$ cat src/rtl/regfile_loader_pkg.sv
// Shared definitions for the regfile loader: FSM state encoding and host command layout.
package regfile_loader_pkg;

  typedef enum logic [3:0] {
    S_IDLE,
    S_ADDR_H,
    S_ADDR_L,
    S_CNT_H,
    S_CNT_L,
    S_DATA,
    S_WRITE,
    S_FINISH,
    S_ERR
  } loader_state_t;

  localparam int CMD_TGT   = 0;
  localparam int CMD_START = 1;
  localparam int HDR_LEN   = 5;

  // A command byte is only legal when its reserved upper six bits are clear.
  function automatic logic cmd_reserved_ok(input logic [5:0] reserved);
    return reserved == 6'd0;
  endfunction

endpackage

$ cat src/rtl/regfile_loader_if.sv
// Host byte stream plus accelerator random-write ports for the regfile loader.
interface regfile_loader_if #(
  parameter int ADDR_W  = 12,
  parameter int DATA_W  = 32,
  parameter int STATE_W = 18
);

  logic               in_valid;
  logic [7:0]         in_data;
  logic               in_ready;
  logic               clear_err;

  logic               ran_we_InexRecur;
  logic [ADDR_W-1:0]  ran_w_addr_InexRecur;
  logic [DATA_W-1:0]  ran_w_data_InexRecur;
  logic               ran_we_state_external;
  logic [ADDR_W-1:0]  ran_w_addr_state_external;
  logic [STATE_W-1:0] ran_w_data_state_external;

  logic               is_start;
  logic               busy;
  logic               done;
  logic               err;

  modport slave (
    input  in_valid, in_data, clear_err,
    output in_ready,
    output ran_we_InexRecur, ran_w_addr_InexRecur, ran_w_data_InexRecur,
    output ran_we_state_external, ran_w_addr_state_external, ran_w_data_state_external,
    output is_start, busy, done, err
  );

  modport master (
    output in_valid, in_data, clear_err,
    input  in_ready,
    input  ran_we_InexRecur, ran_w_addr_InexRecur, ran_w_data_InexRecur,
    input  ran_we_state_external, ran_w_addr_state_external, ran_w_data_state_external,
    input  is_start, busy, done, err
  );

endinterface

$ cat src/rtl/regfile_loader_byte_packer.sv
// Collects four stream bytes MSB-first into one word; word_full flags the byte that completes it.
module byte_packer #(
  parameter int WORD_W = 32
) (
  input  logic              clk,
  input  logic              rst_n,
  input  logic              clear,
  input  logic              shift_en,
  input  logic [7:0]        byte_in,
  output logic [WORD_W-1:0] word_next,
  output logic              word_full
);

  logic [WORD_W-9:0] partial;
  logic [1:0]        byte_idx;

  // Only the first three bytes need storage; the fourth is merged on the fly.
  assign word_next = {partial, byte_in};
  assign word_full = shift_en && (byte_idx == 2'd3);

  always_ff @(posedge clk or negedge rst_n) begin
    if (!rst_n) begin
      partial  <= '0;
      byte_idx <= 2'd0;
    end else if (clear) begin
      partial  <= '0;
      byte_idx <= 2'd0;
    end else if (shift_en) begin
      partial  <= word_next[WORD_W-9:0];
      byte_idx <= byte_idx + 2'd1;
    end
  end

endmodule

$ cat src/rtl/regfile_loader.sv
// Parses framed host commands and issues one registered write pulse per packed word
// into the InexRecur or state regfile, optionally followed by an accelerator start pulse.
module regfile_loader
  import regfile_loader_pkg::*;
#(
  parameter int ADDR_W    = 12,
  parameter int DATA_W    = 32,
  parameter int STATE_W   = 18,
  parameter int MAX_WORDS = 4096
) (
  input logic              clk,
  input logic              rst_n,
  regfile_loader_if.slave  bus
);

  localparam logic [15:0] MAX_CNT = 16'(MAX_WORDS);

  loader_state_t     state;
  logic              tgt_state;
  logic              start_after;
  logic [7:0]        addr_hi;
  logic [7:0]        cnt_hi;
  logic [ADDR_W-1:0] addr_q;
  logic [15:0]       cnt_q;
  logic [15:0]       cnt_full;
  logic              accept;
  logic [DATA_W-1:0] word_next;
  logic              word_full;

  assign accept      = bus.in_valid && bus.in_ready;
  assign cnt_full    = {cnt_hi, bus.in_data};
  assign bus.in_ready = !(state inside {S_WRITE, S_FINISH, S_ERR});
  assign bus.busy     = !(state inside {S_IDLE, S_ERR});
  assign bus.err      = (state == S_ERR);

  byte_packer #(.WORD_W(DATA_W)) u_packer (
    .clk       (clk),
    .rst_n     (rst_n),
    .clear     (state == S_IDLE),
    .shift_en  (accept && (state == S_DATA)),
    .byte_in   (bus.in_data),
    .word_next (word_next),
    .word_full (word_full)
  );

  // Strobes, done and is_start default low so each fires for exactly one cycle;
  // the address/data registers of the unselected port keep their last values.
  always_ff @(posedge clk or negedge rst_n) begin
    if (!rst_n) begin
      state                         <= S_IDLE;
      tgt_state                     <= 1'b0;
      start_after                   <= 1'b0;
      addr_hi                       <= 8'd0;
      cnt_hi                        <= 8'd0;
      addr_q                        <= '0;
      cnt_q                         <= 16'd0;
      bus.ran_we_InexRecur          <= 1'b0;
      bus.ran_w_addr_InexRecur      <= '0;
      bus.ran_w_data_InexRecur      <= '0;
      bus.ran_we_state_external     <= 1'b0;
      bus.ran_w_addr_state_external <= '0;
      bus.ran_w_data_state_external <= '0;
      bus.done                      <= 1'b0;
      bus.is_start                  <= 1'b0;
    end else begin
      bus.ran_we_InexRecur      <= 1'b0;
      bus.ran_we_state_external <= 1'b0;
      bus.done                  <= 1'b0;
      bus.is_start              <= 1'b0;
      unique case (state)
        S_IDLE: if (accept) begin
          if (cmd_reserved_ok(bus.in_data[7:2])) begin
            tgt_state   <= bus.in_data[CMD_TGT];
            start_after <= bus.in_data[CMD_START];
            state       <= S_ADDR_H;
          end else begin
            state <= S_ERR;
          end
        end
        S_ADDR_H: if (accept) begin
          addr_hi <= bus.in_data;
          state   <= S_ADDR_L;
        end
        S_ADDR_L: if (accept) begin
          addr_q <= ADDR_W'({addr_hi, bus.in_data});
          state  <= S_CNT_H;
        end
        S_CNT_H: if (accept) begin
          cnt_hi <= bus.in_data;
          state  <= S_CNT_L;
        end
        S_CNT_L: if (accept) begin
          cnt_q <= cnt_full;
          if (cnt_full == 16'd0) begin
            state        <= S_FINISH;
            bus.done     <= 1'b1;
            bus.is_start <= start_after;
          end else if (cnt_full > MAX_CNT) begin
            state <= S_ERR;
          end else begin
            state <= S_DATA;
          end
        end
        S_DATA: if (word_full) begin
          state <= S_WRITE;
          if (tgt_state) begin
            bus.ran_we_state_external     <= 1'b1;
            bus.ran_w_addr_state_external <= addr_q;
            bus.ran_w_data_state_external <= word_next[STATE_W-1:0];
          end else begin
            bus.ran_we_InexRecur     <= 1'b1;
            bus.ran_w_addr_InexRecur <= addr_q;
            bus.ran_w_data_InexRecur <= word_next;
          end
        end
        S_WRITE: begin
          addr_q <= addr_q + ADDR_W'(1);
          cnt_q  <= cnt_q - 16'd1;
          if (cnt_q == 16'd1) begin
            state        <= S_FINISH;
            bus.done     <= 1'b1;
            bus.is_start <= start_after;
          end else begin
            state <= S_DATA;
          end
        end
        S_FINISH: state <= S_IDLE;
        S_ERR:    if (bus.clear_err) state <= S_IDLE;
        default:  state <= S_IDLE;
      endcase
    end
  end

endmodule

$ cat src/flat_wrapper.sv
// flat-port wrapper written by rule: the top's interface ports become plain ports
module regfile_loader_flat import regfile_loader_pkg::*;
#(
  parameter int ADDR_W    = 12,
  parameter int DATA_W    = 32,
  parameter int STATE_W   = 18,
  parameter int MAX_WORDS = 4096
)
  (clk, rst_n, bus_in_valid, bus_in_data, bus_clear_err, bus_in_ready, bus_ran_we_InexRecur, bus_ran_w_addr_InexRecur, bus_ran_w_data_InexRecur, bus_ran_we_state_external, bus_ran_w_addr_state_external, bus_ran_w_data_state_external, bus_is_start, bus_busy, bus_done, bus_err);
  regfile_loader_if #(.ADDR_W(ADDR_W), .DATA_W(DATA_W), .STATE_W(STATE_W)) bus_i ();
  input logic clk;
  input logic rst_n;
  input wire logic [$bits(bus_i.in_valid)-1:0] bus_in_valid;
  input wire logic [$bits(bus_i.in_data)-1:0] bus_in_data;
  input wire logic [$bits(bus_i.clear_err)-1:0] bus_clear_err;
  output wire logic [$bits(bus_i.in_ready)-1:0] bus_in_ready;
  output wire logic [$bits(bus_i.ran_we_InexRecur)-1:0] bus_ran_we_InexRecur;
  output wire logic [$bits(bus_i.ran_w_addr_InexRecur)-1:0] bus_ran_w_addr_InexRecur;
  output wire logic [$bits(bus_i.ran_w_data_InexRecur)-1:0] bus_ran_w_data_InexRecur;
  output wire logic [$bits(bus_i.ran_we_state_external)-1:0] bus_ran_we_state_external;
  output wire logic [$bits(bus_i.ran_w_addr_state_external)-1:0] bus_ran_w_addr_state_external;
  output wire logic [$bits(bus_i.ran_w_data_state_external)-1:0] bus_ran_w_data_state_external;
  output wire logic [$bits(bus_i.is_start)-1:0] bus_is_start;
  output wire logic [$bits(bus_i.busy)-1:0] bus_busy;
  output wire logic [$bits(bus_i.done)-1:0] bus_done;
  output wire logic [$bits(bus_i.err)-1:0] bus_err;
  assign bus_i.in_valid = bus_in_valid;
  assign bus_i.in_data = bus_in_data;
  assign bus_i.clear_err = bus_clear_err;
  assign bus_in_ready = bus_i.in_ready;
  assign bus_ran_we_InexRecur = bus_i.ran_we_InexRecur;
  assign bus_ran_w_addr_InexRecur = bus_i.ran_w_addr_InexRecur;
  assign bus_ran_w_data_InexRecur = bus_i.ran_w_data_InexRecur;
  assign bus_ran_we_state_external = bus_i.ran_we_state_external;
  assign bus_ran_w_addr_state_external = bus_i.ran_w_addr_state_external;
  assign bus_ran_w_data_state_external = bus_i.ran_w_data_state_external;
  assign bus_is_start = bus_i.is_start;
  assign bus_busy = bus_i.busy;
  assign bus_done = bus_i.done;
  assign bus_err = bus_i.err;
  regfile_loader #(.ADDR_W(ADDR_W), .DATA_W(DATA_W), .STATE_W(STATE_W), .MAX_WORDS(MAX_WORDS)) u_core (.clk(clk), .rst_n(rst_n), .bus(bus_i));
endmodule
$ cat config.mk
export PLATFORM = ihp-sg13g2
export DESIGN_NAME = regfile_loader_flat
export DESIGN_NICKNAME = d
export VERILOG_FILES = /design/src/rtl/regfile_loader_pkg.sv /design/src/rtl/regfile_loader_if.sv /design/src/rtl/regfile_loader_byte_packer.sv /design/src/rtl/regfile_loader.sv /design/src/flat_wrapper.sv
export SDC_FILE = /design/constraint.sdc
export NUM_CORES = 1
export LEC_CHECK = 0
export BUFFER_PORTS_ARGS = -buffer_cell sg13g2_buf_1
export CAP_MARGIN = 20
export CORE_AREA = 18 18 181 184
export DETAILED_ROUTE_END_ITERATION = 12
export DIE_AREA = 0 0 199 202
export HOLD_SLACK_MARGIN = 0.12
export PLACE_DENSITY = 0.74
export SYNTH_ARGS = -nofsm -noshare
export SYNTH_HDL_FRONTEND = slang
export SYNTH_HIERARCHICAL = 1
export SYNTH_SLANG_ARGS = --single-unit
export TNS_END_PERCENT = 100
$ cat constraint.sdc
create_clock -name clk -period 1.7 [get_ports clk]
set_clock_uncertainty 0.15 [all_clocks]
set_input_delay 0.085 -clock clk [delete_from_list [all_inputs] [get_ports clk]]
set_output_delay 0.085 -clock clk [all_outputs]
set_load 0.01 [all_outputs]
$ cat ihp-sg13g2_excerpts/config.mk
# From ihp-sg13g2/config.mk (excerpt)
# The design's config.mk overrides what is set with ?=.
export DONT_USE_CELLS += \
sg13g2_lgcp_1 \
sg13g2_sighold \
sg13g2_slgcp_1 \
sg13g2_dfrbp_2
export IO_PLACER_V ?= Metal2
export IO_PLACER_H ?= Metal3
export CORE_MARGIN ?= 17.5
export PLACE_DENSITY ?= 0.65
export MIN_ROUTING_LAYER    ?= Metal2
export MAX_ROUTING_LAYER    ?= Metal5
$ cat ihp-sg13g2_excerpts/tech.lef
# From ihp-sg13g2/lef/sg13g2_tech.lef (excerpt)
LAYER Metal2
  TYPE ROUTING ;
  DIRECTION VERTICAL ;
  PITCH 0.48 ;
  WIDTH 0.20 ;
END Metal2
LAYER Metal3
  TYPE ROUTING ;
  DIRECTION HORIZONTAL ;
  PITCH 0.42 ;
  WIDTH 0.20 ;
END Metal3
LAYER Metal4
  TYPE ROUTING ;
  DIRECTION VERTICAL ;
  PITCH 0.48 ;
  WIDTH 0.20 ;
END Metal4
LAYER Metal5
  TYPE ROUTING ;
  DIRECTION HORIZONTAL ;
  PITCH 0.42 ;
  WIDTH 0.20 ;
END Metal5
# From ihp-sg13g2/lef/sg13g2_stdcell.lef (excerpt)
SITE CoreSite
  CLASS CORE ;
  SIZE 0.48 BY 3.78 ;
END CoreSite
$ cat ihp-sg13g2_excerpts/setRC.tcl
# From ihp-sg13g2/setRC.tcl (excerpt)
# kohm/um and pF/um, for estimates until the routed wires are extracted.
set_layer_rc -layer Metal2 -resistance 2.53519E-03 -capacitance 1.69121E-04
set_layer_rc -layer Metal3 -resistance 1.54329E-03 -capacitance 1.82832E-04
set_layer_rc -layer Metal4 -resistance 6.31424E-04 -capacitance 1.66454E-04
set_layer_rc -layer Metal5 -resistance 6.84051E-04 -capacitance 8.57431E-05
set_wire_rc -signal -resistance 2.07259E-03 -capacitance 1.73072E-04
set_wire_rc -clock -resistance 2.48603E-03 -capacitance 1.44812E-04
$ cat ihp-sg13g2_excerpts/cells.lib
/* Parts of the Liberty data used for synthesis and timing (excerpt, values as in the source). It
   holds, for a selection of cell families, the type with the most instances after synthesis of the
   first run. It also covers part of the worst setup path after layout of the first run. Some of
   that path's arcs have their delay table, in full. The other tables are samples, cut to their
   first index points. Everything else is left out. */
/* ihp-sg13g2/lib/sg13g2_stdcell_typ_1p20V_25C.lib */
library (sg13g2_stdcell_typ_1p20V_25C) {
  delay_model : table_lookup;
  capacitive_load_unit (1,pf);
  leakage_power_unit : "1pW";
  time_unit : "1ns";
  voltage_unit : "1V";
  input_threshold_pct_fall : 50;
  input_threshold_pct_rise : 50;
  nom_temperature : 25;
  nom_voltage : 1.2;
  output_threshold_pct_fall : 50;
  output_threshold_pct_rise : 50;
  slew_lower_threshold_pct_fall : 20;
  slew_lower_threshold_pct_rise : 20;
  slew_upper_threshold_pct_fall : 80;
  slew_upper_threshold_pct_rise : 80;
  operating_conditions (sg13g2_stdcell_typ_1p20V_25C) {
    process : 1;
    temperature : 25;
    voltage : 1.2;
  }
  lu_table_template (TIMING_DELAY_7x7ds1) {
    variable_1 : input_net_transition;
    variable_2 : total_output_net_capacitance;
  }
  power_lut_template (passive_POWER_7x1ds1) {
    variable_1 : input_transition_time;
  }
  cell (sg13g2_dfrbpq_1) {
    area : 48.9888;
    cell_leakage_power : 510.516;
    pin (Q) {
      direction : "output";
      function : "IQ";
      max_capacitance : 0.3;
    }
    pin (CLK) {
      direction : "input";
      capacitance : 0.00276968;
      internal_power () {
        rise_power (passive_POWER_7x1ds1) {
          index_1 ("0.0186, 0.0966");
          values ( \
            "0.0110468, 0.0106605" \
          );
        }
      }
    }
    pin (D) {
      direction : "input";
      capacitance : 0.00141962;
    }
    pin (RESET_B) {
      direction : "input";
      capacitance : 0.00508666;
    }
    ff (IQ,IQN) {
      clear : "RESET_B'";
      clocked_on : "CLK";
      next_state : "D";
    }
  }
  cell (sg13g2_dlygate4sd3_1) {
    area : 16.3296;
    pin (X) {
      direction : "output";
      function : "A";
      max_capacitance : 0.3;
      timing () {
        related_pin : "A";
        timing_sense : positive_unate;
        timing_type : combinational;
        cell_rise (TIMING_DELAY_7x7ds1) {
          index_1 ("0.0186, 0.0966, 0.174, 0.3294, 0.6408, 1.263, 2.5074");
          index_2 ("0.001, 0.0234, 0.039, 0.0648, 0.108, 0.18, 0.3");
          values ( \
            "0.345051, 0.422955, 0.467798, 0.540285, 0.660611, 0.859992, 1.19218", \
            "0.385669, 0.463611, 0.508373, 0.581009, 0.70106, 0.900757, 1.23277", \
            "0.415674, 0.493533, 0.53849, 0.610883, 0.731079, 0.930462, 1.26296", \
            "0.461351, 0.539393, 0.584227, 0.656789, 0.776793, 0.976513, 1.30874", \
            "0.528205, 0.60632, 0.651133, 0.723748, 0.843957, 1.04332, 1.37549", \
            "0.623385, 0.701443, 0.746487, 0.818748, 0.938895, 1.13876, 1.4709", \
            "0.743936, 0.822147, 0.867085, 0.939523, 1.05976, 1.25922, 1.59155" \
          );
        }
      }
    }
    pin (A) {
      direction : "input";
      capacitance : 0.00150175;
    }
  }
  cell (sg13g2_mux2_1) {
    area : 18.144;
    cell_leakage_power : 246.339;
    pin (X) {
      direction : "output";
      function : "(!S*A0)+(S*A1)";
      max_capacitance : 0.3;
    }
    pin (A0) {
      direction : "input";
      capacitance : 0.00278055;
    }
    pin (A1) {
      direction : "input";
      capacitance : 0.00288461;
    }
    pin (S) {
      direction : "input";
      capacitance : 0.00505031;
    }
  }
  cell (sg13g2_nand4_1) {
    area : 10.8864;
    pin (Y) {
      direction : "output";
      function : "!(A*B*C*D)";
      max_capacitance : 0.3;
      timing () {
        related_pin : "B";
        timing_sense : negative_unate;
        timing_type : combinational;
        cell_fall (TIMING_DELAY_7x7ds1) {
          index_1 ("0.0186, 0.0966, 0.174, 0.3294, 0.6408, 1.263, 2.5074");
          index_2 ("0.001, 0.0234, 0.039, 0.0648, 0.108, 0.18, 0.3");
          values ( \
            "0.0712232, 0.249198, 0.371532, 0.573904, 0.912287, 1.4768, 2.41725", \
            "0.0971045, 0.281225, 0.404159, 0.607289, 0.945852, 1.51009, 2.45048", \
            "0.115536, 0.311595, 0.435433, 0.638403, 0.97753, 1.54208, 2.48256", \
            "0.142168, 0.366828, 0.495835, 0.701153, 1.0408, 1.60588, 2.54714", \
            "0.179651, 0.458491, 0.602686, 0.821321, 1.16821, 1.73442, 2.67545", \
            "0.235331, 0.597597, 0.774187, 1.02576, 1.4034, 1.98936, 2.93715", \
            "0.322433, 0.80121, 1.02814, 1.34115, 1.78887, 2.44142, 3.4374" \
          );
        }
      }
    }
    pin (A) {
      direction : "input";
      capacitance : 0.00287103;
    }
    pin (B) {
      direction : "input";
      capacitance : 0.00301034;
    }
    pin (C) {
      direction : "input";
      capacitance : 0.00302907;
    }
    pin (D) {
      direction : "input";
      capacitance : 0.00299934;
    }
  }
  cell (sg13g2_o21ai_1) {
    area : 9.072;
    cell_leakage_power : 126.64;
    pin (Y) {
      direction : "output";
      function : "!((A1+A2)*B1)";
      max_capacitance : 0.3;
    }
    pin (A1) {
      direction : "input";
      capacitance : 0.00337155;
    }
    pin (A2) {
      direction : "input";
      capacitance : 0.0033406;
    }
    pin (B1) {
      direction : "input";
      capacitance : 0.00320963;
    }
  }
}
==> Word level (Yosys, flattened, before mapping) <==
Index checks and enable logic that the tools add are counted.
{ "totals": {"ff_bits": 150, "out_inout_bits": 81, "inputBits": 12, "wordCells": 94} }
{ "op_classes": {"eq_ne": 17, "addsub": 3, "bitwise": 1, "n_reduce_logical": 21, "mux": 34, "magnitude_cmp": 1} }
{ "op_table": {"columns": ["op", "n"], "rows": [
  ["$mux 24", 2],
  ["$mux 4", 10],
  ["$pmux 16 s2", 1],
  ["$pmux 4 s8", 1],
  ["$pmux 12 s2", 1],
  ["$eq 16x1->1 const B", 1],
  ["$eq 4x3->1 const B", 4],
  ["$gt 16x13->1 const B", 1],
  ["$logic_not 16->1", 1],
  ["$mux 16", 1],
  ["$sub 16x1->16 const B", 1],
  ["$add 12x1->12 const B", 1],
  ["$mux 1", 12],
  ["$mux 12", 1],
  ["$ne 2x1->1 const B", 5],
  ["$reduce_and 3->1", 3],
  ["$eq 4x2->1 const B", 2],
  ["$reduce_and 2->1", 4],
  ["$reduce_bool 2->1", 4],
  ["$reduce_and 7->1", 1],
  ["$logic_not 6->1", 1],
  ["$mux 2", 3],
  ["$eq 4x1->1 const B", 1],
  ["$eq 4x4->1 const B", 1],
  ["other kinds (9)", 14]
]} }

==> Longest topological paths before layout <==
Gate-level depths: netlist of the first run.
{ "logic_depth": {"ltp_word": 8, "ltp_mapped": 11, "ltp_nobuf": 8} }

==> Cells and area by module <==
The synthesis of the first run kept the hierarchy.
{ "by_module_without_submodules": {"columns": ["module", "instances", "area_per_inst_um2", "seq_area_each_um2", "cells_each"], "rows": [
  ["regfile_loader", 1, 10552.1, 6074.6, 505],
  ["byte_packer", 1, 2424.0, 1273.7, 122]
]} }

==> Least setup slack after synthesis of the first run <==
No wires, ideal clock.
{ "synth_timing": {"kind": "reg2reg", "start": "register u_core.state[1]", "end": "register, netlist name u_core/bus.ran_w_addr_InexRecur[8]", "arrival_ns": 1.415, "synth_period_minus_slack_ns": 1.687, "path_stages_with_launch": 12, "n_path_buf": 5, "setup_slack_ns": 0.013, "t_required_ns": 1.428, "setup_time_ns": 0.122, "cell_sequence": "dfrbpq_1 > buf_8 > nand2b_2 > nor3_1 > buf_16 > buf_8 > and3_1 > nand2_1 > nor2_1 > buf_8 > buf_8 > mux2_1"} }
{ "synth_via": {"elab_chain_len": 7, "word_cells_on_any_way": 10, "classes_between": "eq/ne (4); reduce/logical (6)"} }
{ "synth_lines": {"columns": ["element", "line_no", "source"], "rows": [
  ["start, declared", "regfile_loader.sv:18", "loader_state_t state;"],
  ["start signal, assigned", "regfile_loader.sv:50", "state <= S_IDLE;"],
  ["start signal, assigned", "regfile_loader.sv:75", "state <= S_ADDR_H;"],
  ["start signal, assigned", "regfile_loader.sv:77", "state <= S_ERR;"],
  ["$eq 4x3->1 or $eq 4x4->1 (tied branches)", "regfile_loader.sv:32", "assign bus.in_ready = !(state inside {S_WRITE, S_FINISH, S_ERR});"],
  ["$reduce_bool 3->1", "regfile_loader.sv:32", null],
  ["$logic_not 1->1", "regfile_loader.sv:32", null],
  ["$logic_and 1x1->1", "regfile_loader.sv:30", "assign accept = bus.in_valid && bus.in_ready;"],
  ["$logic_and 1x1->1 (*)", "regfile_loader.sv:40", ".shift_en (accept && (state == S_DATA)),"],
  ["$logic_and 1x1->1 (*)", "regfile_loader_byte_packer.sv:19", "assign word_full = shift_en && (byte_idx == 2'd3);"],
  ["named net u_core.word_full", "regfile_loader.sv:28", "logic word_full;"],
  ["$reduce_and 3->1 (no line) (*)", null, null]
]} }
Mark *: on every way through the listed nets, which the timed path passes. The rest lies on a longest branch.
A chain may end at the register's enable or synchronous reset.

==> Final worst setup path of the first run <==
{ "layout_timing": {"start": "input bus_in_data[7]", "end": "register, netlist name u_core/bus.is_start"} }
{ "layout_via": {"elab_chain_len": 4} }
{ "layout_lines": {"columns": ["element", "line_no", "source"], "rows": [
  ["start, declared", "flat_wrapper.sv:14", "input wire logic [$bits(bus_i.in_data)-1:0] bus_in_data;"],
  ["$logic_not 16->1", "regfile_loader.sv:94", "if (cnt_full == 16'd0) begin"],
  ["$mux 1", "regfile_loader.sv:94", null],
  ["$mux 1", "regfile_loader.sv:92", "S_CNT_L: if (accept) begin"],
  ["$pmux 1 s2", "regfile_loader.sv:70", "unique case (state)"]
]} }
Every way passes these cells.

==> Use of the excerpt's cells after synthesis of the first run <==
{ "synth_cell_usage": {"columns": ["cell", "n", "area_um2"], "rows": [
  ["dfrbpq_1", 150, 7348.3],
  ["mux2_1", 84, 1524.1],
  ["o21ai_1", 60, 544.3],
  ["nand4_1", 7, 76.2],
  ["other types (32)", 326, 3483.2],
  ["total", 627, 12976.2]
]} }

==> Slew, load and delay along the final worst setup path of the first run <==
With extracted wires. A load is pins plus wire; the timer also models wire resistance, so a delay can differ from the table's value at that load.
{ "layout_launch": {"kind": "in2reg", "port_arrival_ns": 0.0850} }
{ "layout_path_arcs": {"columns": ["cell", "pins", "edges", "wire_delay_in_ns", "input_slew_ns", "fanout", "load_pF", "cell_delay_ns"], "rows": [
  ["dlygate4sd3_1", "A->X", "fall->fall", 0.0001, 0.0002, 1, 0.0081, 0.3734],
  ["buf_1", "A->X", "fall->fall", 0.0001, 0.0512, 2, 0.0181, 0.1088],
  ["nor4_2", "A->Y", "fall->rise", 0.0004, 0.0648, 1, 0.0020, 0.1326],
  ["dlygate4sd3_1", "A->X", "rise->rise", 0.0000, 0.0826, 2, 0.0083, 0.4036],
  ["and2_1", "B->X", "rise->rise", 0.0001, 0.0532, 4, 0.0184, 0.1381],
  ["nand4_1", "B->Y", "rise->fall", 0.0003, 0.0851, 2, 0.0121, 0.1842],
  ["o21ai_1", "A1->Y", "fall->rise", 0.0002, 0.1796, 2, 0.0106, 0.1880],
  ["and2_1", "B->X", "rise->rise", 0.0002, 0.1460, 1, 0.0025, 0.1200]
]} }
{ "layout_capture": {"arrival_ns": 1.7352, "t_required_ns": 1.8052, "setup_slack_ns": 0.0700} }

==> flow_summary.json, run 1 <==
{
  "status": "complete, but fails checks",
  "failed_checks": "max-fanout violations",
  "synthFlopType": "dfrbpq_1",
  "irDropWorstVdd_mv": 5.78,
  "grt_pass1_wl_mm": 37.8,
  "fp-row-count": 43,
  "final_cell_mix": "166 x buf_1, 150 x dfrbpq_1, 84 x mux2_1, 60 x o21ai_1, 55 x nand2_1",
  "cts_tree": "done",
  "fmax_mhz": 614,
  "hpwlAfterDp_mm": 17.9,
  "drc": 0,
  "yosys.area.top_type": "dfrbpq_1",
  "final-instance-count-excl-fill": 829,
  "fillers": 1330,
  "syn_to_final_growth_pct": 18.2,
  "p_per_area_nw_per_um2": 737,
  "yosysSeqAreaShare_pct": 56.6,
  "vias": 5268,
  "diodes": 0,
  "hold_viol": 0,
  "grt_overflow": 0,
  "final_core_util_pct": 58.0,
  "cts_buffers": 49,
  "dpl_cell_area_sq_um": 13500,
  "root_buffer": "buf_8",
  "post-route-min-period_ns": 1.63,
  "place_ws_ns": 0.0731,
  "wl_per_cell_um": 29.2,
  "synth_nets": 639,
  "io_pins": 93,
  "viasPerCell": 6.35,
  "synthTopCellsByArea": "dfrbpq_1 57%, mux2_1 12%, o21ai_1 4.2%",
  "grtUsageTotal_pct": 8.14,
  "yosysTopAreaCellShare_pct": 56.6,
  "cp.arrival_ns": 1.74,
  "reg2reg_slack_ns": 0.09,
  "multi_input_area_sq_um": 4700,
  "setup_viol": 0,
  "ant_nets": 0,
  "dieArea_sq_um": 40200,
  "required_ns": 1.81,
  "grt_pass1_vias": 5502,
  "p_leak_nw": 809,
  "port_buffers": 92,
  "yosys_warnings": 5,
  "finalWeightedCongestion": 0.512,
  "drt_pass1_iterations": 5,
  "finalSetupTns_ns": 0,
  "setup_slack_ns": 0.0701,
  "final_common_cell": "buf_1",
  "worstMarginPinSlew_ns": 0.288,
  "dp.cells": 757,
  "worstPathMaxFanout": 4,
  "start_kind": "input pin",
  "cts-htree-levels": 5,
  "drt_wl_total_mm": 24.2,
  "grt_max_degree": 17,
  "antenna_found_initial": 0,
  "initial_core_util_pct": 49.1,
  "drv_fanout": 1,
  "power_mw": 11.3,
  "slew_headroom_pct": 88.5,
  "rsz0062_at_grt": "true",
  "hold_class": "in2async",
  "drive_gt1_share_pct": 13.3,
  "fin_area_sq_um": 15300,
  "cts.reportedPaths.clkPinSlew_ns": 0.03,
  "die_height_um": 202,
  "seqCellArea_sq_um": 7350,
  "synth_seq_cells": 150,
  "maxSlewViolCount": 0,
  "final_nets": 833,
  "netlist_instances": 627,
  "n_tap_cell": 0,
  "period_share_pct": 95.9,
  "maxCapViolations": 0,
  "synth_cell_types": 36,
  "cp-end-kind": "flip-flop",
  "syn_area_per_cell_sq_um": 20.7,
  "die_w_um": 199,
  "worstSetupPathType": "in2reg",
  "synthesis.area_sq_um": 13000,
  "hold_slack_ns": 0.120,
  "core_area_sq_um": 26400,
  "drt-initial-drc-count": 273,
  "clk_latency_ns": 0.37,
  "cts_sinks": 150,
  "clockBufferDepth": 3
}
[final timing paths]
check	startpoint	end	cells past startpoint
setup / recovery	bus_in_data[7]	u_core/bus.is_start$_DFF_PN0_	8
hold / removal	rst_n	u_core/bus.ran_we_InexRecur$_DFF_PN0_	2
setup reg to reg	u_core/state[2]$_DFFE_PN0P_	u_core/bus.ran_w_data_InexRecur[24]$_DFFE_PN0P_	8
hold reg to reg	u_core/start_after$_DFFE_PN0P_	u_core/bus.is_start$_DFF_PN0_	1
max in group asynchronous	rst_n	u_core/bus.ran_w_addr_InexRecur[6]$_DFFE_PN0P_	3
min in group clk	u_core/start_after$_DFFE_PN0P_	u_core/bus.is_start$_DFF_PN0_	1
[what timing repair did]
item / 4_1_cts / 5_1_grt
endpoints found under the hold margin: 59 / 0
hold buffers: 13 / 0
gates resized for setup: 1 / 7
endpoints found under the setup margin: 2 / 41
setup buffers: 0 / 0
pin swaps: 0 / 1
[synthesized netlist by cell type, types with 8 or more instances]
cell type,number
nand2_1,55
buf_4,13
inv_1,17
or2_1,8
a21oi_2,25
nand2b_1,30
o21ai_1,60
buf_8,11
nor2_1,22
dfrbpq_1,150
nor3_1,10
buf_1,15
a21oi_1,25
a21o_1,10
a22oi_1,11
mux2_1,84
nand3_1,12
buf_2,12
and2_1,9
[worst max-delay path, stage by stage]
cell	delay (ns)
dlygate4sd3_1	0.37
buf_1	0.11
nor4_2	0.13
dlygate4sd3_1	0.40
and2_1	0.14
nand4_1	0.18
o21ai_1	0.19
and2_1	0.12
[flip-flops by register name, indices dropped and copies added (netlist names)]
signal / count
u_core/u_packer/partial: 24
u_core/bus.ran_we_InexRecur: 1
u_core/addr_hi: 4
u_core/bus.done: 1
u_core/state: 4
u_core/bus.ran_w_data_InexRecur: 32
u_core/start_after: 1
u_core/cnt_hi: 8
u_core/addr_q: 12
u_core/bus.is_start: 1
u_core/u_packer/byte_idx: 2
u_core/tgt_state: 1
u_core/bus.ran_w_addr_state_external: 12
u_core/bus.ran_w_data_state_external: 18
u_core/bus.ran_w_addr_InexRecur: 12
u_core/bus.ran_we_state_external: 1
u_core/cnt_q: 16
[report_power, final]
group	internal, mW	total [mW]	switching [mW]
registers	5.48	5.80	0.324
clock network	2.81	4.02	1.22
logic	0.572	1.49	0.914
total	8.85	11.3	2.46
[per-layer routing]
layer / up-vias / wire length (um) / global-route usage, %
Metal4: 0 / 791 / 0.344
Metal5: - / 0 / 0
Metal1: 2693 / - / -
Metal2: 2465 / 12600 / 20.1
Metal3: 110 / 10800 / 12.8
[layout make-up]
class	instances	area share (%)
sequential	150	47.9
timing repair buffer	198	10.7
clock inverter	10	0.355
inverter	17	0.603
clock buffer	49	9.81
multi-input combinational	405	30.7
[cells by family after synthesis]
logic type | count (synthesis) | share of synthesized area (%)
AND/OR/NAND/NOR | 186 | 13.3
XOR/XNOR | 1 | 0.112
flip-flops | 150 | 56.6
multiplexers | 84 | 11.7
buffers and inverters | 72 | 7.24
AO/OA/AOI/OAI | 134 | 11.0
(Power assumes the default switching activity.)
==> inputs of run 2 (changes only) <==
- ABC_AREA: unset -> 1
- CORE_AREA: 18 18 181 184 -> 18 18 176 179
- DIE_AREA: 0 0 199 202 -> 0 0 194 197
- PLACE_DENSITY: 0.74 -> 0.75
==> run 2 against run 1 <==
  * The flow still finishes with violations (max-fanout violations)
  * Critical path depth grew 7
  * Die area shrank 4.9%
  * Design area down 1.2%
  * Wire length decreased by 3.5%
  * Largest cell class unchanged
  * Highest routed layer is now Metal5
==> flow_summary.json, run 2 <==
{
  "status": "complete, but fails checks",
  "failed_checks": "max-fanout violations",
  "synth_xor_area_share_pct": 0,
  "use_metal2_pct": 20.2,
  "io_pins": 93,
  "drive_gt1_share_pct": 11.2,
  "diodes": 0,
  "netlist_instances": 725,
  "drt_wl_total_mm": 23.4,
  "worstSetupPathType": "reg2reg",
  "cp.arrival_ns": 1.64,
  "core_area_sq_um": 25000,
  "synth_nets": 737,
  "antenna_found_initial": 0,
  "die_w_um": 194,
  "drt_pass1_iterations": 5,
  "grt_pass1_vias": 5588,
  "cp-end-kind": "flip-flop",
  "p_per_area_nw_per_um2": 720,
  "hold_viol": 0,
  "dpl_cell_area_sq_um": 13300,
  "post-route-min-period_ns": 1.54,
  "pwr-share-clk_pct": 36.8,
  "drv_fanout": 1,
  "clockBufferDepth": 3,
  "synth_cell_types": 27,
  "switching_power_mw": 2.20,
  "synthTopCellsByCount": "150 x dfrbpq_1, 103 x nor2_1, 94 x inv_1, 92 x a21oi_1, 82 x nand2_1",
  "crit_family": "simple AND/OR/NAND/NOR gates",
  "synth_most_common_cell": "dfrbpq_1",
  "grt_max_degree": 17,
  "p_int_mw": 8.70,
  "grt_pass1_wl_mm": 37.2,
  "cts-htree-levels": 5,
  "synth_comb_area_leader": "simple AND/OR/NAND/NOR gates",
  "worstMarginPinSlew_ns": 0.344,
  "final_common_cell": "buf_1",
  "hold_class": "reg2reg",
  "p_sw_share_pct": 20.2,
  "finalWeightedCongestion": 0.478,
  "grtUsagemetal4_pct": 0.387,
  "p_comb_share_pct": 10.8,
  "yosysTopAreaCellShare_pct": 60.3,
  "period_share_pct": 90.7,
  "synthFlopType": "dfrbpq_1",
  "setup_viol": 0,
  "die_height_um": 197,
  "yosys.area.top_type": "dfrbpq_1",
  "cpMostUsedCell": "inv_1",
  "yosysSeqAreaShare_pct": 60.3,
  "fp-row-count": 42,
  "grt-busiest-layer": "Metal2",
  "p_leak_nw": 719,
  "largest_reg_flops": 32,
  "maxCapViolations": 0,
  "top_regs": "u_core/bus.ran_w_data_InexRecur: 32 flops, u_core/u_packer/partial: 24 flops, u_core/bus.ran_w_data_state_external: 18 flops",
  "path_cells": "inv_1 -> nand2_2 -> nor2_2 -> nor2_2 -> nand2_2 -> inv_1 -> nand2_1 -> inv_1 -> nand3_1 -> inv_1 -> nand2_2 -> nor2_2 -> buf_8 -> buf_2 -> mux2_1",
  "cts_buffers": 49,
  "required_ns": 1.80,
  "slowest_stage": "dfrbpq_2",
  "cts_tree": "done",
  "cts_sinks": 150,
  "grtUsagemetal3_pct": 13.6,
  "maxSlewViolCount": 0,
  "cts.reportedPaths.clkPinSlew_ns": 0.02,
  "syn_to_final_growth_pct": 24.4,
  "ant_nets": 0,
  "dp.cells": 872,
  "clk_latency_ns": 0.37,
  "final_nets": 950,
  "port_buffers": 92,
  "power_mw": 10.9,
  "worstPathMaxFanout": 8,
  "synthesis.area_sq_um": 12200,
  "syn_area_per_cell_sq_um": 16.8,
  "dieArea_sq_um": 38200,
  "p_seq_share_pct": 52.4,
  "root_buffer": "buf_8",
  "max_stage_delay_ns": 0.19,
  "wl_per_cell_um": 24.7,
  "slew_headroom_pct": 86.3,
  "fin_area_sq_um": 15200,
  "n_tap_cell": 0,
  "vias": 5453,
  "path_buf_inv": 6,
  "synthSimpleGateAreaFrac_pct": 16.4,
  "initial_core_util_pct": 48.7,
  "synthTopCellsByArea": "dfrbpq_1 60%, a21oi_1 6.9%, nor2_1 6.1%",
  "drc": 0,
  "grt_overflow": 0,
  "drt-initial-drc-count": 210,
  "start_kind": "flip-flop",
  "final_cell_mix": "160 x buf_1, 147 x dfrbpq_1, 104 x inv_1, 103 x nor2_1, 92 x a21oi_1",
  "regMostFlops": "u_core/bus.ran_w_data_InexRecur",
  "yosys_warnings": 5,
  "viasPerCell": 5.76,
  "final-instance-count-excl-fill": 946,
  "fmax_mhz": 648,
  "synthMuxAreaShare_pct": 2.08,
  "synth-compound-area-share_pct": 13.1,
  "synth_seq_cells": 150,
  "grtUsageTotal_pct": 8.38,
  "hpwlAfterDp_mm": 17.7,
  "irDropWorstVdd_mv": 12.8
}
-- run 2: cell types whose count changed after synthesis, sizes merged, moves of 22 or more --
cell    before  now
mux2        84   14
nand2       56   87
nand2b      33   11
inv         17  101
nor2        23  110
a21oi       50   93
-- run 2: stage by stage --
stage               hold slack (ns)  TNS (ns)  util [%]  worst slack, ns
finish                        0.136         0      60.6            0.158
global placement              0.127         0      53.4           0.0893
CTS                           0.137         0      60.3           0.0320
floorplan                    0.0320         0         -           0.0194
global route                  0.151  -0.00570      60.6         -0.00364
detailed placement            0.130         0      53.4           0.0510
-- run 2: area by class of cell --
type / instances / area [sq um]
clock buffers: 49 / 1500
clock inverters: 10 / 54.4
flip-flops and latches: 150 / 7350
multi-input cells: 436 / 3850
inverters: 101 / 566
repair buffers: 200 / 1820
fillers: 1279 / 9840
-- run 2: metal layers --
layer | routed length [um] | share of wire, %
Metal3 | 10300 | 44
Metal2 | 12500 | 53
Metal5 | 48 | 0.21
Metal4 | 547 | 2.3
-- run 2: worst paths after layout --
path                                                                       end  depth (start not counted)                     startpoint  slack (ns)
max                            u_core/bus.ran_w_data_InexRecur[24]$_DFFE_PN0P_                         15    u_core/state[2]$_DFFE_PN0P_        0.16
min                                              u_core/addr_q[11]$_DFFE_PN0P_                          2  u_core/addr_q[11]$_DFFE_PN0P_        0.14
max reg2reg                    u_core/bus.ran_w_data_InexRecur[24]$_DFFE_PN0P_                         15    u_core/state[2]$_DFFE_PN0P_        0.16
min reg2reg                                      u_core/addr_q[11]$_DFFE_PN0P_                          2  u_core/addr_q[11]$_DFFE_PN0P_        0.14
max in group asynchronous  u_core/bus.ran_w_data_state_external[3]$_DFFE_PN0P_                          5                          rst_n        0.62
min in group asynchronous                         u_core/addr_q[2]$_DFFE_PN0P_                          3                          rst_n        0.40
-- run 2: cells by family (layout without fill, tap and decap cells) --
logic type             Yosys count  in the layout
AND/OR/NAND/NOR                249            249
AO/OA/AOI/OAI                  173            173
flip-flops                     150            150
buffers and inverters          139            360
multiplexers                    14             14
-- run 2: worst min-delay path, cell delays in order (launching register included) --
cell and delay, ns:
dfrbpq_1 0.18, a21oi_2 0.04, nor2_2 0.03
-- run 2: timing repair --
| action | 4_1_cts | 5_1_grt |
|---|---|---|
| hold endpoints to repair | 72 | 0 |
| resized for setup | 0 | 12 |
| hold buffers | 11 | 0 |
| endpoints found under the setup margin | 0 | 71 |
| setup buffers | 0 | 4 |
-- run 2: power by group through the flow --
stage          Combinational [mW]  Clock [mW]  Sequential [mW]
6_report                     1.18        4.01             5.71
5_1_grt                      1.34        4.22             5.75
4_1_cts                      1.18        4.05             5.71
3_5_place_dp                 1.16           0             5.74
3_3_place_gp                 1.14           0             5.73
2_1_floorplan               0.783           0             5.70
==> inputs of run 3 (changes only) <==
--- a/constraint.sdc
+++ b/constraint.sdc
@@ -4,2 +4,2 @@
 set_output_delay 0.085 -clock clk [all_outputs]
-set_load 0.01 [all_outputs]
+set_load 0.1 [all_outputs]
==> run 3 against run 2 <==
  * The flow still finishes with violations (max-fanout violations)
  * Die area unchanged
  * Clock-buffer cell count is the same
  * Critical path depth grew 2
  * Setup slack worse by 0.12 ns
  * Hold slack got worse by 0.0085 ns
  * Maximum frequency decreased by 7.2%
  * Sequential share of layout area is 1.0 points lower
  * Highest routed layer unchanged
==> flow_summary.json, run 3 (synthesized netlist as in run 2, its figures left out) <==
{
  "holdCritStartpoint": "u_core/start_after$_DFFE_PN0P_",
  "slowest_stage": "dfrbpq_2",
  "crit_start": "u_core/state[2]$_DFFE_PN0P_",
  "period_share_pct": 97.8,
  "wl_per_cell_um": 25.4,
  "metal4WireLength_um": 936,
  "cts.reportedPaths.clkPinSlew_ns": 0.03,
  "core_area_sq_um": 25000,
  "final_cell_mix": "181 x buf_1, 146 x dfrbpq_1, 100 x inv_1, 91 x a21oi_1, 81 x nor2_1",
  "grtUsageTotal_pct": 8.59,
  "n_tap_cell": 0,
  "regMostFlops": "u_core/bus.ran_w_data_InexRecur",
  "setup_viol": 0,
  "hpwlAfterDp_mm": 18.2,
  "required_ns": 1.79,
  "io_pins": 93,
  "holdPathStages": 2,
  "final_nets": 969,
  "irDropWorstVdd_mv": 9.21,
  "diodes": 0,
  "clk_latency_ns": 0.37,
  "wl_metal2_mm": 13.1,
  "grt_max_degree": 17,
  "syn_to_final_growth_pct": 27.1,
  "drt_wl_total_mm": 24.5,
  "antenna_found_initial": 0,
  "failed_checks": "max-fanout violations",
  "hold_viol": 0,
  "die_height_um": 197,
  "worstSetupPathType": "reg2reg",
  "p_comb_share_pct": 14.8,
  "wl_metal3_mm": 10.4,
  "port_buffers": 92,
  "p_sw_share_pct": 23.4,
  "largest_reg_flops": 32,
  "drv_fanout": 1,
  "clockBufferDepth": 3,
  "hold_class": "reg2reg",
  "drt-initial-drc-count": 327,
  "drt_pass1_iterations": 4,
  "dieArea_sq_um": 38200,
  "fp-row-count": 42,
  "vias": 5678,
  "post-route-min-period_ns": 1.66,
  "grt_overflow": 0,
  "grt_pass1_vias": 5632,
  "final_common_cell": "buf_1",
  "finalWeightedCongestion": 0.461,
  "drive_gt1_share_pct": 16.7,
  "die_w_um": 194,
  "viasPerCell": 5.88,
  "root_buffer": "buf_8",
  "drc": 0,
  "p_seq_share_pct": 50.1,
  "top_regs": "u_core/bus.ran_w_data_InexRecur: 32 flops, u_core/u_packer/partial: 24 flops, u_core/bus.ran_w_data_state_external: 18 flops",
  "path_cells": "inv_4 -> nand2_2 -> nor2_2 -> nor2_2 -> nand2_2 -> inv_4 -> nand2_2 -> inv_4 -> nand3_1 -> inv_1 -> nand2_2 -> nor2b_2 -> buf_8 -> buf_8 -> buf_4 -> nor2_1 -> a21oi_1",
  "slew_headroom_pct": 81.8,
  "cpMostUsedCell": "nand2_2",
  "max_stage_delay_ns": 0.22,
  "fmax_mhz": 602,
  "switching_power_mw": 2.68,
  "initial_core_util_pct": 48.7,
  "final_core_util_pct": 61.9,
  "cp-end-kind": "flip-flop",
  "grt_pass1_wl_mm": 38.1,
  "start_kind": "flip-flop",
  "cp.arrival_ns": 1.75,
  "ant_nets": 0,
  "maxSlewViolCount": 0,
  "p_per_area_nw_per_um2": 738,
  "cts_tree": "done",
  "cts-htree-levels": 5,
  "reg2reg_slack_ns": 0.04,
  "dp.cells": 878,
  "rr_startpoint": "u_core/state[2]$_DFFE_PN0P_",
  "cts_buffers": 49,
  "power_mw": 11.4,
  "reg2reg_to": "u_core/bus.ran_w_data_state_external[5]$_DFFE_PN0P_",
  "pwr-share-clk_pct": 35.2,
  "maxUsedRoutingLayer": "Metal5",
  "status": "complete, but fails checks",
  "p_int_mw": 8.75,
  "worstMarginPinSlew_ns": 0.456,
  "hold_end": "u_core/bus.is_start$_DFF_PN0_",
  "rsz0062_at_grt": "true",
  "worstPathMaxFanout": 8,
  "final-instance-count-excl-fill": 965,
  "maxCapViolations": 0,
  "cts_sinks": 150,
  "p_leak_nw": 709,
  "reg2reg_depth": 17
}
-- run 3: changes by cell type in the layout (fill, tap and decap cells not counted), moves of 3 or more --
cell	delta
buf_8	-5
buf_1	+21
nor2_2	+22
nand2_2	+28
buf_4	+3
nor2_1	-22
inv_4	+3
nand2_1	-28
inv_1	-4
-- run 3: what timing repair did --
item,4_1_cts,5_1_grt
gates resized for setup,8,23
endpoints found under the setup margin,16,71
pin swaps,1,7
hold endpoints to repair,64,0
setup buffers,1,16
hold buffers,11,0
-- run 3: worst max path at each step --
| stage | end | slack (ns) | cells past startpoint |
|---|---|---|---|
| final | u_core/bus.ran_w_data_state_external[5]$_DFFE_PN0P_ | 0.04 | 17 |
| after global routing | u_core/bus.ran_w_data_state_external[5]$_DFFE_PN0P_ | -0.05 | 17 |
| after CTS | u_core/bus.ran_w_addr_state_external[4]$_DFFE_PN0P_ | 0.004 | 16 |
| after detailed placement | u_core/bus.ran_w_data_state_external[5]$_DFFE_PN0P_ | -0.13 | 17 |
| after global placement | u_core/bus.ran_w_addr_state_external[0]$_DFFE_PN0P_ | 0.02 | 13 |
| after floorplan | u_core/bus.ran_w_addr_InexRecur[0]$_DFFE_PN0P_ | -0.67 | 17 |
-- run 3: critical path: cells and delay by family, from the launching register on --
kind / cells / cell delay (ns)
flops: 1 / 0.22
simple gates: 9 / 0.62
compound gates: 1 / 0.09
buf+inv: 7 / 0.47
-- run 3: power by group through the flow --
stage               Clock [mW]  Combinational (mW)  Sequential, mW
floorplan                    0               0.979            5.99
global placement             0                1.61            5.73
detailed placement           0                1.62            5.74
CTS                       4.05                1.65            5.71
global route              4.22                1.84            5.76
finish                    4.02                1.69            5.72
-- run 3: through the flow --
step	setup TNS, ns	setup slack (ns)	hold WS (ns)	cell area (sq um)
after CTS	0	0.00424	0.127	15200
after global placement	0	0.0164	0.120	13400
after global routing	-0.149	-0.0451	0.135	15500
final	0	0.0376	0.127	15500
after floorplan	-84.75	-0.667	0.0320	12500
after detailed placement	-0.594	-0.130	0.119	13500
-- run 3: layout make-up --
cell class                      instances  area [sq um]
Clock buffer                           49          1500
Clock inverter                         10          54.4
Sequential cell                       150          7360
Multi-Input combinational cell        436          4040
Fill cell                            1250          9510
Timing Repair Buffer                  219          1940
Inverter                              101           584
-- run 3: per-layer routing --
layer   global-route usage, %  vias to the layer above
Metal1                      -                     2944
Metal2                   21.8                     2591
Metal3                   13.3                      140
Metal4                 0.0683                        3
Metal5                      0                        -
